### config.mk
export PLATFORM = asap7
export DESIGN_NAME = rr_stream_mux
export DESIGN_NICKNAME = d
export VERILOG_FILES = /design/src/rtl/rr_stream_mux.sv
export SDC_FILE = /design/constraint.sdc
export NUM_CORES = 1
export LEC_CHECK = 0
export BUFFER_PORTS_ARGS = -buffer_cell BUFx2_ASAP7_75t_R
export CAP_MARGIN = 25
export CORE_MARGIN = 1.5
export CORE_UTILIZATION = 47
export CORNER = TC
export DETAILED_ROUTE_END_ITERATION = 7
export PLACE_DENSITY = 0.82
export SETUP_SLACK_MARGIN = 20.0
export SYNTH_ARGS = -nofsm -noshare
export SYNTH_HDL_FRONTEND = slang
export SYNTH_SLANG_ARGS = --single-unit
### constraint.sdc
# times in ps, capacitances in fF
create_clock -name clk -period 370 [get_ports clk]
set_clock_uncertainty 15 [all_clocks]
set_input_delay 37 -clock clk [delete_from_list [all_inputs] [get_ports clk]]
set_output_delay 37 -clock clk [all_outputs]
set_load 1 [all_outputs]
### src/rtl/rr_stream_mux.sv
// rr_stream_mux: round-robin arbiter/multiplexer over 2**SELECT_WIDTH
// valid/ready input streams, with one registered output stage.
// Optional build macro RR_STREAM_MUX_LOCK_EN adds lock_in for multi-beat
// atomic sequences that hold the grant on one channel.
module rr_stream_mux #(
  parameter int unsigned WIDTH        = 16,
  parameter int unsigned SELECT_WIDTH = 2
) (
  input  logic                         clk,
  input  logic                         reset,
  input  logic [WIDTH-1:0]             data_in [2**SELECT_WIDTH],
  input  logic [2**SELECT_WIDTH-1:0]   valid_in,
`ifdef RR_STREAM_MUX_LOCK_EN
  input  logic [2**SELECT_WIDTH-1:0]   lock_in,
`endif
  output logic [2**SELECT_WIDTH-1:0]   ready_in,
  output logic [WIDTH-1:0]             data_out,
  output logic [SELECT_WIDTH-1:0]      index_out,
  output logic                         valid_out,
  input  logic                         ready_out
);

  localparam int unsigned CHANNELS = 2**SELECT_WIDTH;

  logic [WIDTH-1:0]        r_data;
  logic [SELECT_WIDTH-1:0] r_index;
  logic                    r_valid;
  logic [SELECT_WIDTH-1:0] r_last_grant;

  logic                    w_load;
  logic                    w_any;
  logic [SELECT_WIDTH-1:0] w_grant;
  logic                    w_take;

`ifdef RR_STREAM_MUX_LOCK_EN
  logic                    r_locked;
`endif

  // Output stage can accept a new beat when empty or being drained.
  assign w_load = !r_valid || ready_out;

  // Search for the first valid channel after the last grant, wrapping fully.
  always_comb begin
    logic [SELECT_WIDTH-1:0] w_idx;
    w_grant = r_last_grant;
    w_any   = 1'b0;
    w_idx   = '0;
    for (int unsigned i = 1; i <= CHANNELS; i++) begin
      w_idx = r_last_grant + SELECT_WIDTH'(i);
      if (!w_any && valid_in[w_idx]) begin
        w_grant = w_idx;
        w_any   = 1'b1;
      end
    end
`ifdef RR_STREAM_MUX_LOCK_EN
    // A locked arbiter only serves the channel that took the lock.
    if (r_locked) begin
      w_grant = r_last_grant;
      w_any   = valid_in[r_last_grant];
    end
`endif
  end

  // Grant is accepted only when the output stage can load and not in reset.
  assign w_take   = w_load && w_any && !reset;
  assign ready_in = w_take ? (CHANNELS'(1) << w_grant) : '0;

  // Output register and round-robin pointer update.
  always_ff @(posedge clk) begin
    if (reset) begin
      r_valid      <= 1'b0;
      r_data       <= '0;
      r_index      <= '0;
      r_last_grant <= SELECT_WIDTH'(CHANNELS - 1);
    end else if (w_load) begin
      if (w_any) begin
        r_valid      <= 1'b1;
        r_data       <= data_in[w_grant];
        r_index      <= w_grant;
        r_last_grant <= w_grant;
      end else begin
        r_valid      <= 1'b0;
      end
    end
  end

`ifdef RR_STREAM_MUX_LOCK_EN
  // Lock follows lock_in of the granted channel on every transfer.
  always_ff @(posedge clk) begin
    if (reset) begin
      r_locked <= 1'b0;
    end else if (w_take) begin
      r_locked <= lock_in[w_grant];
    end
  end
`endif

  assign data_out  = r_data;
  assign index_out = r_index;
  assign valid_out = r_valid;

endmodule

# Word-level counts from Yosys, hierarchy flattened
# Cells that the tools add are included.
# word_totals
register_bits	21
latch_bits	0
ramBits	0
mem_bits_ro	0
out_inout_bits	23
n_memories	0
# classes
addsub	3
n_mul	0
div_mod_pow	0
n_lt_le_gt_ge	5
n_eq_ne	0
n_shift	1
n_mux	21
n_bitwise	1
reduce_logical	12
# ops
cell	n
$bmux W16 S2	1
$mux W16	2
$lt A2 B3 Y1 const B	4
$mux W1	9
$bmux W1 S2	4
$mux W2	4
$logic_and A1 B1 Y1	5
$logic_not A1 Y1	5
$add A2 B2 Y2 const B	2
$mux W4	1
$shl A1 B2 Y4 const A	1
$ge A3 B3 Y1 const B	1
$not A2 Y3	1
$add A2 B1 Y2 const B	1
$reduce_and A2 Y1	1
$logic_or A1 B1 Y1	1

# Logic depth before layout (Yosys ltp)
# Gate-level depths: netlist of run 1.
# logic_depth
word_depth	17
ltp_mapped	6

# Worst setup path after synthesis of run 1
# Ideal clock, no wire load.
# synth_path
path_type	reg-to-reg
start	register r_last_grant[0]
end	register r_data[10] (netlist: data_out[10])
setup_ps	20.2
t_arrival_ps	237.1
required_ps	334.8
slack_ps	97.6
stages_incl_launch_ff	7
n_path_buf	1
cell_sequence	DFFHQNx1 -> NAND2x1 -> OA211x2 -> OAI21x1 -> BUFx4f -> AO211x2 -> OA211x2
# synth_between
elab_chain_len	17
elab_cells_between_ends	30
cone_classes	3 x add/sub; 19 x mux; 1 x bitwise; 7 x reduce/logical
# synth_rtl
item	line	source
start, declared	28	logic [SELECT_WIDTH-1:0] r_last_grant;
start signal, assigned	74	r_last_grant <= SELECT_WIDTH'(CHANNELS - 1);
start signal, assigned	80	r_last_grant <= w_grant;
$add A2 B1 Y2	49	w_idx = r_last_grant + SELECT_WIDTH'(i);
$bmux W1 S2	50	if (!w_any && valid_in[w_idx]) begin
$mux W1 (implied by the code)	50	
$mux W1	50	
$logic_not A1 Y1	50	
$logic_and A1 B1 Y1	50	
$mux W1	50	
$logic_not A1 Y1	50	
$logic_and A1 B1 Y1	50	
$mux W1	50	
$logic_not A1 Y1	50	
$logic_and A1 B1 Y1	50	
$mux W2	50	
$not A2 Y3 (implied by the code)	78	r_data <= data_in[w_grant];
$bmux W16 S2	78	
$mux W16 (implied by the code) (2 in series)	78	
end signal, assigned	78	
end, declared	25	logic [WIDTH-1:0] r_data;
# Parallel ways exist; a longest one is shown, timed or not. The select of a mux whose other input is x is not followed.
# A chain may end at the register's enable or synchronous reset.

# Worst setup path after layout of run 1
# layout_path
start	register r_last_grant[0]
end	output ready_in[2]
# layout_between
elab_chain_len	16
elab_cells_between_ends	29
cone_classes	3 x add/sub; 1 x shift; 17 x mux; 8 x reduce/logical
# layout_rtl
item	line	source
$add A2 B1 Y2	49	
$bmux W1 S2	50	
$mux W1 (implied by the code)	50	
$mux W1	50	
$logic_not A1 Y1	50	
$logic_and A1 B1 Y1	50	
$mux W1	50	
$logic_not A1 Y1	50	
$logic_and A1 B1 Y1	50	
$mux W1	50	
$logic_not A1 Y1	50	
$logic_and A1 B1 Y1	50	
$mux W1	50	
$logic_and A1 B1 Y1 (2 in series)	65	assign w_take = w_load && w_any && !reset;
$mux W4 (*)	66	assign ready_in = w_take ? (CHANNELS'(1) << w_grant) : '0;
end, declared	16	output logic [2**SELECT_WIDTH-1:0] ready_in,
# Mark *: on every way between the ends. The rest lies on a longest branch, timed or not. The select of a mux whose other input is x is not followed.

==> impl_metrics.env, run 1 <==
export IMPL_status="complete, no violations"
export IMPL_h_tree_depth=1
export IMPL_pwr_share_seq=0.351
export IMPL_cpLargestDelayFamily="simple AND/OR/NAND/NOR gates"
export IMPL_wl_per_cell_um=2.012
export IMPL_grt_pass1_vias=2184
export IMPL_whs_endpoint="r_last_grant[1]"
export IMPL_place_congestion=0.5104
export IMPL_clock_fmax_mhz=2945
export IMPL_syn_area_per_cell_um2=0.1283
export IMPL_finalSetupTns_ps=0
export IMPL_post_route_period_util=0.9179
export IMPL_synth_comb_area_leader="compound AO/OA/AOI/OAI gates"
export IMPL_port_buffers=93
export IMPL_drc=0
export IMPL_pwr_share_clk=0.173
export IMPL_yosysWarnings=1
export IMPL_die_h_um=9.989
export IMPL_layout_min_cycle_time_ps=339.6
export IMPL_crit_fanout=8
export IMPL_cp_start_kind="register"
export IMPL_fp_dieArea_um2=99.78
export IMPL_leakage_nw=25.71
export IMPL_design_portCount=94
export IMPL_maxSlewViolCount=0
export IMPL_grt_pass1_wl_um=984
export IMPL_dr_wl_m4_um=54
export IMPL_routed_wl_m3_um=278
export IMPL_yosysUniqueCellTypes=22
export IMPL_clkSlewWorstSetupHoldPaths_ps=39
export IMPL_grt_util_all_layers=0.07707
export IMPL_vias=2189
export IMPL_syn2layout_area_growth_pct=37.40
export IMPL_hold_viol_final=0
export IMPL_ant_nets=0
export IMPL_p_total_mw=0.2419
export IMPL_wl_m2_um=210
export IMPL_grt_ovfl_total=0
export IMPL_maxCapViolCount=0
export IMPL_core_area_um2=47.02
export IMPL_r2r_slack_ps=86
export IMPL_rsz0062_at_grt="yes"
export IMPL_ys_ff_latch=21
export IMPL_p_int_mw=0.1659
export IMPL_num_antenna_cells=0
export IMPL_drt_iter0_drc=82
export IMPL_synth_fa_ha_area_frac=0
export IMPL_switching_share=0.3139
export IMPL_cts_sinks=21
export IMPL_cp_arrival_ps=288
export IMPL_worstSetupPathType="reg -> out"
export IMPL_nets=344
export IMPL_cts_buffer_depth=2
export IMPL_dr_pass1_iters=5
export IMPL_endpoint_kind="primary output"
export IMPL_peakVddDrop_v=0.002128
export IMPL_synth_compound_area_frac=0.5219
export IMPL_place_area_um2=30.55
export IMPL_start_util=0.4884
export IMPL_syn_inst=179
export IMPL_reg2reg_to="data_out[4]"
export IMPL_max_stage_delay_ps=68
export IMPL_cp_num_cells=6
export IMPL_p_sw_mw=0.07593
export IMPL_power_density_nw_per_um2=7666
export IMPL_ff2ff_path_depth=6
export IMPL_path_cells="NAND2x1 > OA211x2 > AO21x1 > AND3x2 > AND3x1 > BUFx2"
export IMPL_tightestPinTransition_ps=71.31
export IMPL_hp_class="in -> reg"
export IMPL_min_delay_start="reset"
export IMPL_final_util=0.6710
export IMPL_reg2reg_from="r_last_grant[0]"
export IMPL_crit_buf_inv=1
export IMPL_final_area_um2=31.55
export IMPL_synth_simple_gate_area_frac=0.1162
export IMPL_vias_per_cell=6.798
export IMPL_setup_viol=0
export IMPL_place_hpwl_um=507.4
export IMPL_ys_seq_area_frac=0.2667
export IMPL_slowest_stage="DFFHQNx1"
export IMPL_power_frac_comb=0.475
export IMPL_hold_depth=3
export IMPL_fp_dieW_um=9.989
export IMPL_crit_required_ps=318
export IMPL_rows=25
export IMPL_postRouteWirelength_um=648
export IMPL_syn_num_nets=250
export IMPL_netlist_area_um2=22.96
export IMPL_synth_xor_area_share=0
export IMPL_drive_gt1_frac=0.7022
export IMPL_insertion_delay_ps=48
export IMPL_cts_tree="built"
export IMPL_relSlewSlack=0.7772
export IMPL_clockRootBuffer="BUFx2"
export IMPL_grt_max_degree=36
export IMPL_numCtsBuffers=3
-- final cells by class --
| cell class | instances | area (um2) |
|---|---|---|
| fill | 271 | 15.47 |
| multi-input combinational | 121 | 14.76 |
| timing repair buffer | 103 | 7.771 |
| sequential | 21 | 6.124 |
| tap | 50 | 1.458 |
| inverter | 23 | 1.021 |
| clock buffer | 4 | 0.4228 |
-- stage by stage --
step                      cells  worst slack, ps  hold WS (ps)
after floorplan             179            97.62         27.73
after global placement      314            68.13         51.28
after detailed placement    314            63.69         51.30
after CTS                   321            23.26         8.607
after global routing        322            19.66         7.544
final                       322            30.39         9.794
-- sequential cells by signal, summed over array words and instances, names as in the netlist --
| register | cells |
|---|---|
| r_last_grant | 2 |
| index_out | 2 |
| data_out | 16 |
| valid_out | 1 |
-- worst max path at each step --
stage	start	to	slack, ps
6_report	r_last_grant[0]	ready_in[2]	30
5_1_grt	r_last_grant[0]	ready_in[2]	20
4_1_cts	r_last_grant[1]	ready_in[1]	23
3_5_place_dp	r_last_grant[0]	ready_in[0]	64
3_3_place_gp	r_last_grant[0]	ready_in[2]	68
2_1_floorplan	r_last_grant[0]	data_out[10]	98
-- layout by cell type (no fill, tap or decap), drive strengths merged, types with 2 or more instances in the layout --
cell    synthesis  final
BUF            14    107
OA211          35     35
INV            23     23
DFFHQN         21     21
AND2           15     15
AO21           13     13
OA21           12     12
AO22           12     12
AO211          11     11
AO222           6      6
NAND2           5      5
OAI21           3      3
AND3            3      3
OR2             2      2
-- cell usage after synthesis (all sizes together) --
cell / number / area, um2
OA211: 35 / 4.082
INV: 23 / 1.006
DFFHQN: 21 / 6.124
AND2: 15 / 1.312
BUF: 14 / 1.181
AO21: 13 / 1.137
AO22: 12 / 1.575
OA21: 12 / 1.225
AO211: 11 / 2.566
AO222: 6 / 1.050
NAND2: 5 / 0.4374
AND3: 3 / 0.2624
OAI21: 3 / 0.3499
OR2: 2 / 0.2041
NOR2: 1 / 0.08748
NOR3: 1 / 0.1604
OR3: 1 / 0.08748
OR4: 1 / 0.1166
-- worst reg2reg max path, stage delays in order, from the launching register on --
cell and delay (ps):
DFFHQNx1 68, BUFx3 27, OR3x1 36, BUFx3 35, OA211x2 46, AO211x2 23
OA211x2 36
-- what timing repair did --
| item | in CTS | in global routing |
|---|---|---|
| setup buffers | 1 | 1 |
| resized for setup | 5 | 5 |
| hold buffers | 2 | 0 |
| pin swaps | 0 | 1 |
| setup endpoints to repair | 4 | 4 |
| endpoints found under the hold margin | 3 | 0 |
-- power by group through the flow --
stage               registers, mW  clock network (mW)  logic [mW]
floorplan                  0.0878                   0      0.0830
global placement           0.0880                   0       0.110
detailed placement         0.0882                   0       0.111
CTS                        0.0851              0.0419       0.114
global route               0.0854              0.0440       0.120
finish                     0.0850              0.0419       0.115
-- routing by layer --
layer,GRT usage,vias to the layer above,part of all wire
M1,-,860,-
M2,0.1458,1091,0.32
M3,0.1379,156,0.43
M4,0.02163,82,0.083
M5,0.07692,0,0.16
M6,0,0,0
M7,0,-,0
-- cell families after synthesis --
logic type,count (synthesis)
flops,21
compound gates,92
simple gates,29
buf+inv,37
Power figures use the tool's default switching activity.
==> inputs of run 2 (changes only) <==
--- a/config.mk
+++ b/config.mk
@@ -8,10 +8,12 @@
 export BUFFER_PORTS_ARGS = -buffer_cell BUFx2_ASAP7_75t_R
 export CAP_MARGIN = 25
 export CORE_MARGIN = 1.5
-export CORE_UTILIZATION = 47
+export CORE_UTILIZATION = 48
 export CORNER = TC
+export CTS_BUF_LIST = BUFx4_ASAP7_75t_R BUFx8_ASAP7_75t_R
 export DETAILED_ROUTE_END_ITERATION = 7
-export PLACE_DENSITY = 0.82
+export PLACE_DENSITY = 0.83
+export REMOVE_ABC_BUFFERS = 1
 export SETUP_SLACK_MARGIN = 20.0
 export SYNTH_ARGS = -nofsm -noshare
 export SYNTH_HDL_FRONTEND = slang
==> run 2 against run 1 <==
The flow now finishes with violations (negative hold slack). Wire length increased by 9.9%. Register-to-register slack got worse by 15 ps. Non-clock buffer count unchanged. Utilization increased by 1.5 points. Cell count increased by 0.93%. Sequential cell count unchanged. Cell area increased by 0.65%. Critical path type unchanged. Critical endpoint is now ready_in[1]. Highest routed layer unchanged.
==> impl_metrics.env, run 2 (synthesized netlist as in run 1, its figures left out) <==
export IMPL_status="finished, violations left"
export IMPL_violations="negative hold slack"
export IMPL_final_util=0.6860
export IMPL_h_tree_depth=1
export IMPL_p_int_mw=0.1662
export IMPL_dr_pass1_iters=4
export IMPL_drive_gt1_frac=0.7055
export IMPL_final_area_um2=31.76
export IMPL_clock_fmax_mhz=2904
export IMPL_grt_ovfl_total=0
export IMPL_fp_dieW_um=9.916
export IMPL_core_area_um2=46.29
export IMPL_relSlewSlack=0.7764
export IMPL_ant_nets=0
export IMPL_rows=25
export IMPL_crit_buf_inv=3
export IMPL_power_frac_comb=0.478
export IMPL_grt_pass1_vias=2207
export IMPL_worstSetupPathType="reg -> out"
export IMPL_syn2layout_area_growth_pct=38.29
export IMPL_crit_required_ps=318
export IMPL_pwr_share_seq=0.352
export IMPL_cts_buffer_depth=2
export IMPL_mostFrequentLayoutCells="BUFx2, OA211x2, INVx1"
export IMPL_p_total_mw=0.2433
export IMPL_cpLargestDelayFamily="buffers and inverters"
export IMPL_grt_max_degree=23
export IMPL_drc=0
export IMPL_peakVddDrop_v=0.001971
export IMPL_largest_reg_flops=16
export IMPL_grt_util_all_layers=0.08548
export IMPL_vias_per_cell=7.022
export IMPL_max_stage_delay_ps=70
export IMPL_post_route_period_util=0.9307
export IMPL_fp_dieArea_um2=98.33
export IMPL_setup_slack_ps=25.64
export IMPL_wl_per_cell_um=2.191
export IMPL_cp_arrival_ps=292
export IMPL_place_congestion=0.5234
export IMPL_start_util=0.4961
export IMPL_tightestPinTransition_ps=71.55
export IMPL_hp_class="in -> reg"
export IMPL_maxSlewViolCount=0
export IMPL_setup_viol=0
export IMPL_rsz0062_at_grt="no"
export IMPL_hold_viol_final=1
export IMPL_grt_pass1_wl_um=1066
export IMPL_place_area_um2=30.37
export IMPL_cts_tree="built"
export IMPL_clockRootBuffer="BUFx4"
export IMPL_design_portCount=94
export IMPL_dpl_worst_slack_ps=55.98
export IMPL_numCtsBuffers=3
export IMPL_place_hpwl_um=511.9
export IMPL_cts_sinks=21
export IMPL_vias=2282
export IMPL_drt_iter0_drc=81
export IMPL_p_sw_mw=0.07708
export IMPL_fillers=266
export IMPL_final_common_cell="BUFx2"
export IMPL_layout_min_cycle_time_ps=344.4
export IMPL_num_antenna_cells=0
export IMPL_path_cells="INVx1 > OA211x2 > OAI21x1 > BUFx3 > AND2x2 > BUFx2"
export IMPL_slowest_stage="DFFHQNx1"
export IMPL_power_density_nw_per_um2=7661
export IMPL_cp_start_kind="register"
export IMPL_switching_share=0.3168
export IMPL_maxCapViolCount=0
export IMPL_die_h_um=9.916
export IMPL_leakage_nw=25.66
export IMPL_clkSlewWorstSetupHoldPaths_ps=25
export IMPL_insertion_delay_ps=53
export IMPL_crit_fanout=15
export IMPL_endpoint_kind="primary output"
export IMPL_whs_ps=-0.05366
export IMPL_pwr_share_clk=0.170
export IMPL_port_buffers=93
export IMPL_postRouteWirelength_um=712
export IMPL_nets=347
-- run 2: through the flow --
step,setup TNS (ps),std cells
after floorplan,-3.901,165
after global placement,0,312
after detailed placement,0,312
after CTS,0,322
after global routing,0,325
final,0,325
-- run 2: layout make-up --
type	instances	area [um2]	share of cell area
multi-input cells	124	15.12	0.4761
repair buffers	103	7.640	0.2406
flip-flops and latches	21	6.124	0.1928
well taps	50	1.458	0.04591
inverters	23	1.006	0.03168
clock buffers	4	0.4082	0.01286
-- run 2: worst reg2reg max path, stage by stage, from the launching register on --
cell and delay (ps):
DFFHQNx1 70, INVx1 27, OA211x2 50, OAI21x1 19, BUFx3 42, AO211x2 39, OA211x2 26
-- run 2: layer usage --
metal / vias up / wire, um / share of wire / GRT usage
M1: 874 / - / - / -
M2: 1117 / 207 / 0.29 / 0.1648
M3: 212 / 324 / 0.46 / 0.1642
M4: 79 / 73 / 0.10 / 0.01726
M5: 0 / 107 / 0.15 / 0.07447
M6: 0 / 0 / 0 / 0
M7: - / 0 / 0 / 0
-- run 2: what timing repair did --
item	in CTS	in global routing
resized for setup	2	2
pin swaps	2	2
setup buffers	3	2
cloned	2	1
hold buffers	1	0
endpoints found under the setup margin	4	4
hold endpoints to repair	2	0
-- run 2: path summary, 6_finish.rpt --
path	startpoint	endpoint	slack [ps]	cells past startpoint
min reg2reg	data_out[6]	data_out[6]	59	2
max reg2reg	r_last_grant[1]	data_out[1]	71	6
min	ready_out	valid_out	-0.05	3
max	r_last_grant[1]	ready_in[1]	26	6
-- run 2: power by group through the flow --
stage	registers, mW	logic (mW)	clock network [mW]
floorplan	0.0878	0.0757	0
finish	0.0855	0.116	0.0413
detailed placement	0.0882	0.110	0
CTS	0.0855	0.114	0.0411
global placement	0.0881	0.109	0
global route	0.0860	0.121	0.0430
==> inputs of run 3 (changes only) <==
--- a/config.mk
+++ b/config.mk
@@ -8,11 +8,10 @@
 export BUFFER_PORTS_ARGS = -buffer_cell BUFx2_ASAP7_75t_R
 export CAP_MARGIN = 25
 export CORE_MARGIN = 1.5
-export CORE_UTILIZATION = 48
+export CORE_UTILIZATION = 35
 export CORNER = TC
 export CTS_BUF_LIST = BUFx4_ASAP7_75t_R BUFx8_ASAP7_75t_R
 export DETAILED_ROUTE_END_ITERATION = 7
-export PLACE_DENSITY = 0.83
 export REMOVE_ABC_BUFFERS = 1
 export SETUP_SLACK_MARGIN = 20.0
 export SYNTH_ARGS = -nofsm -noshare
==> run 3 against run 2 <==
The run now ends clean. Die area increased by 25%. Sequential power is essentially flat. Clock power is 11% lower. Sequential share of layout area is 0.34 points lower. Clock-buffer cell count shrank 1. Critical path depth stayed put. Utilization down 17 points. Combinational power is essentially flat. Critical path type unchanged. Highest routed layer unchanged.
==> impl_metrics.env, run 3 (synthesized netlist as in run 1, its figures left out) <==
export IMPL_grt_pass1_wl_um=1056
export IMPL_num_antenna_cells=0
export IMPL_ant_nets=0
export IMPL_dr_pass1_iters=3
export IMPL_hold_viol_final=0
export IMPL_largest_reg_flops=16
export IMPL_fp_dieW_um=11.10
export IMPL_reg2reg_from="r_last_grant[0]"
export IMPL_rows=29
export IMPL_pwr_share_seq=0.354
export IMPL_cp_start_kind="register"
export IMPL_cts_buffer_depth=2
export IMPL_grt_pass1_vias=2175
export IMPL_rsz0062_at_grt="no"
export IMPL_grt_ovfl_total=0
export IMPL_drive_gt1_frac=0.7122
export IMPL_clockRootBuffer="BUFx4"
export IMPL_final_cell_count_no_fill=336
export IMPL_design_portCount=94
export IMPL_p_total_mw=0.2408
export IMPL_reg2reg_to="data_out[1]"
export IMPL_postRouteWirelength_um=710
export IMPL_mostFrequentLayoutCells="BUFx2, OA211x2, INVx1"
export IMPL_layout_min_cycle_time_ps=341.2
export IMPL_tightestPinTransition_ps=75.15
export IMPL_worstSetupPathType="reg -> out"
export IMPL_power_frac_comb=0.494
export IMPL_maxSlewViolCount=0
export IMPL_crit_path_start="r_last_grant[0]"
export IMPL_dp_cells=320
export IMPL_maxCapViolCount=0
export IMPL_cts_sinks=21
export IMPL_drc=0
export IMPL_fp_dieArea_um2=123.2
export IMPL_crit_fanout=8
export IMPL_wl_per_cell_um=2.113
export IMPL_status="complete, no violations"
export IMPL_power_density_nw_per_um2=7448
export IMPL_relSlewSlack=0.7652
export IMPL_switching_share=0.3177
export IMPL_insertion_delay_ps=52
export IMPL_grt_util_all_layers=0.06701
export IMPL_syn2layout_area_growth_pct=40.77
export IMPL_vias=2243
export IMPL_post_route_period_util=0.9222
export IMPL_crit_required_ps=318
export IMPL_r2r_slack_ps=89
export IMPL_cp_arrival_ps=289
export IMPL_pwr_share_clk=0.152
export IMPL_final_common_cell="BUFx2"
export IMPL_place_congestion=0.5221
export IMPL_port_buffers=93
export IMPL_nets=350
export IMPL_peakVddDrop_v=0.002053
export IMPL_drt_iter0_drc=32
export IMPL_leakage_nw=26.36
export IMPL_place_hpwl_um=525.4
export IMPL_start_util=0.3645
export IMPL_clock_fmax_mhz=2931
export IMPL_setup_viol=0
export IMPL_core_area_um2=63.00
export IMPL_vias_per_cell=6.676
export IMPL_die_h_um=11.10
export IMPL_cts_tree="built"
export IMPL_clkSlewWorstSetupHoldPaths_ps=23
export IMPL_h_tree_depth=1
export IMPL_hp_class="in -> reg"
export IMPL_p_sw_mw=0.07650
export IMPL_endpoint_kind="primary output"
export IMPL_p_int_mw=0.1642
export IMPL_ff2ff_path_depth=6
export IMPL_grt_max_degree=22
export IMPL_numCtsBuffers=3
export IMPL_endpoint="ready_in[3]"
run 3: changes by cell type in the layout (fill, tap and decap cells not counted), sizes merged:
| cell | previous run | this run |
|---|---|---|
| INV | 23 | 24 |
| BUF | 107 | 110 |
| OR3 | 2 | 1 |
run 3: how the worst min path moves through the flow:
stage	start	to	cells after the start
after floorplan	reset	r_last_grant[0]	1
after global placement	reset	r_last_grant[1]	2
after detailed placement	reset	r_last_grant[1]	2
after CTS	ready_out	valid_out	3
after global routing	ready_out	valid_out	3
final	ready_out	valid_out	3
run 3: area by class of cell:
type | instances | area, um2
multi-input cells | 123 | 15.03
clock inverters | 1 | 0.05832
repair buffers | 107 | 8.106
inverters | 23 | 1.006
fillers | 357 | 30.68
flip-flops and latches | 21 | 6.124
clock buffers | 3 | 0.3062
well taps | 58 | 1.691
run 3: stage by stage:
| stage | instance area [um2] | hold slack (ps) | worst slack [ps] | util | TNS (ps) |
|---|---|---|---|---|---|
| 2_1_floorplan | 21.78 | 27.73 | -3.901 | - | -3.901 |
| 3_3_place_gp | 30.66 | 52.27 | 60.56 | 0.4867 | 0 |
| 3_5_place_dp | 30.66 | 51.82 | 58.39 | 0.4867 | 0 |
| 4_1_cts | 31.64 | 1.465 | 18.38 | 0.5022 | 0 |
| 5_1_grt | 32.32 | 0.8727 | 22.00 | 0.5131 | 0 |
| 6_report | 32.32 | 1.563 | 28.78 | 0.5131 | 0 |
run 3: worst max-delay path, cell delays in order, from the launching register on:
cell	delay, ps
DFFHQNx1	68
NAND2x1	18
OA211x2	41
AO21x2	33
AND3x4	34
AND2x2	22
BUFx2	19
run 3: layer usage:
metal | track usage | wire [um] | up-vias
M3 | 0.1218 | 309 | 147
M1 | - | - | 878
M6 | 0 | 0 | 0
M5 | 0.05297 | 93 | 0
M2 | 0.1374 | 257 | 1147
M4 | 0.01796 | 50 | 71
M7 | 0 | 0 | -
run 3: power groups by stage:
stage	Sequential, mW	Clock (mW)	Combinational, mW
6_report	0.0852	0.0367	0.119
5_1_grt	0.0856	0.0396	0.125
4_1_cts	0.0854	0.0378	0.115
3_5_place_dp	0.0881	0	0.111
3_3_place_gp	0.0881	0	0.111
2_1_floorplan	0.0878	0	0.0757
run 3: timing repair:
item | in CTS | in global routing
gates resized for setup | 2 | 5
gates cloned | 2 | 0
setup endpoints to repair | 4 | 4
pin swaps | 2 | 3
hold buffers | 1 | 0
endpoints found under the hold margin | 2 | 0
setup buffers | 3 | 6
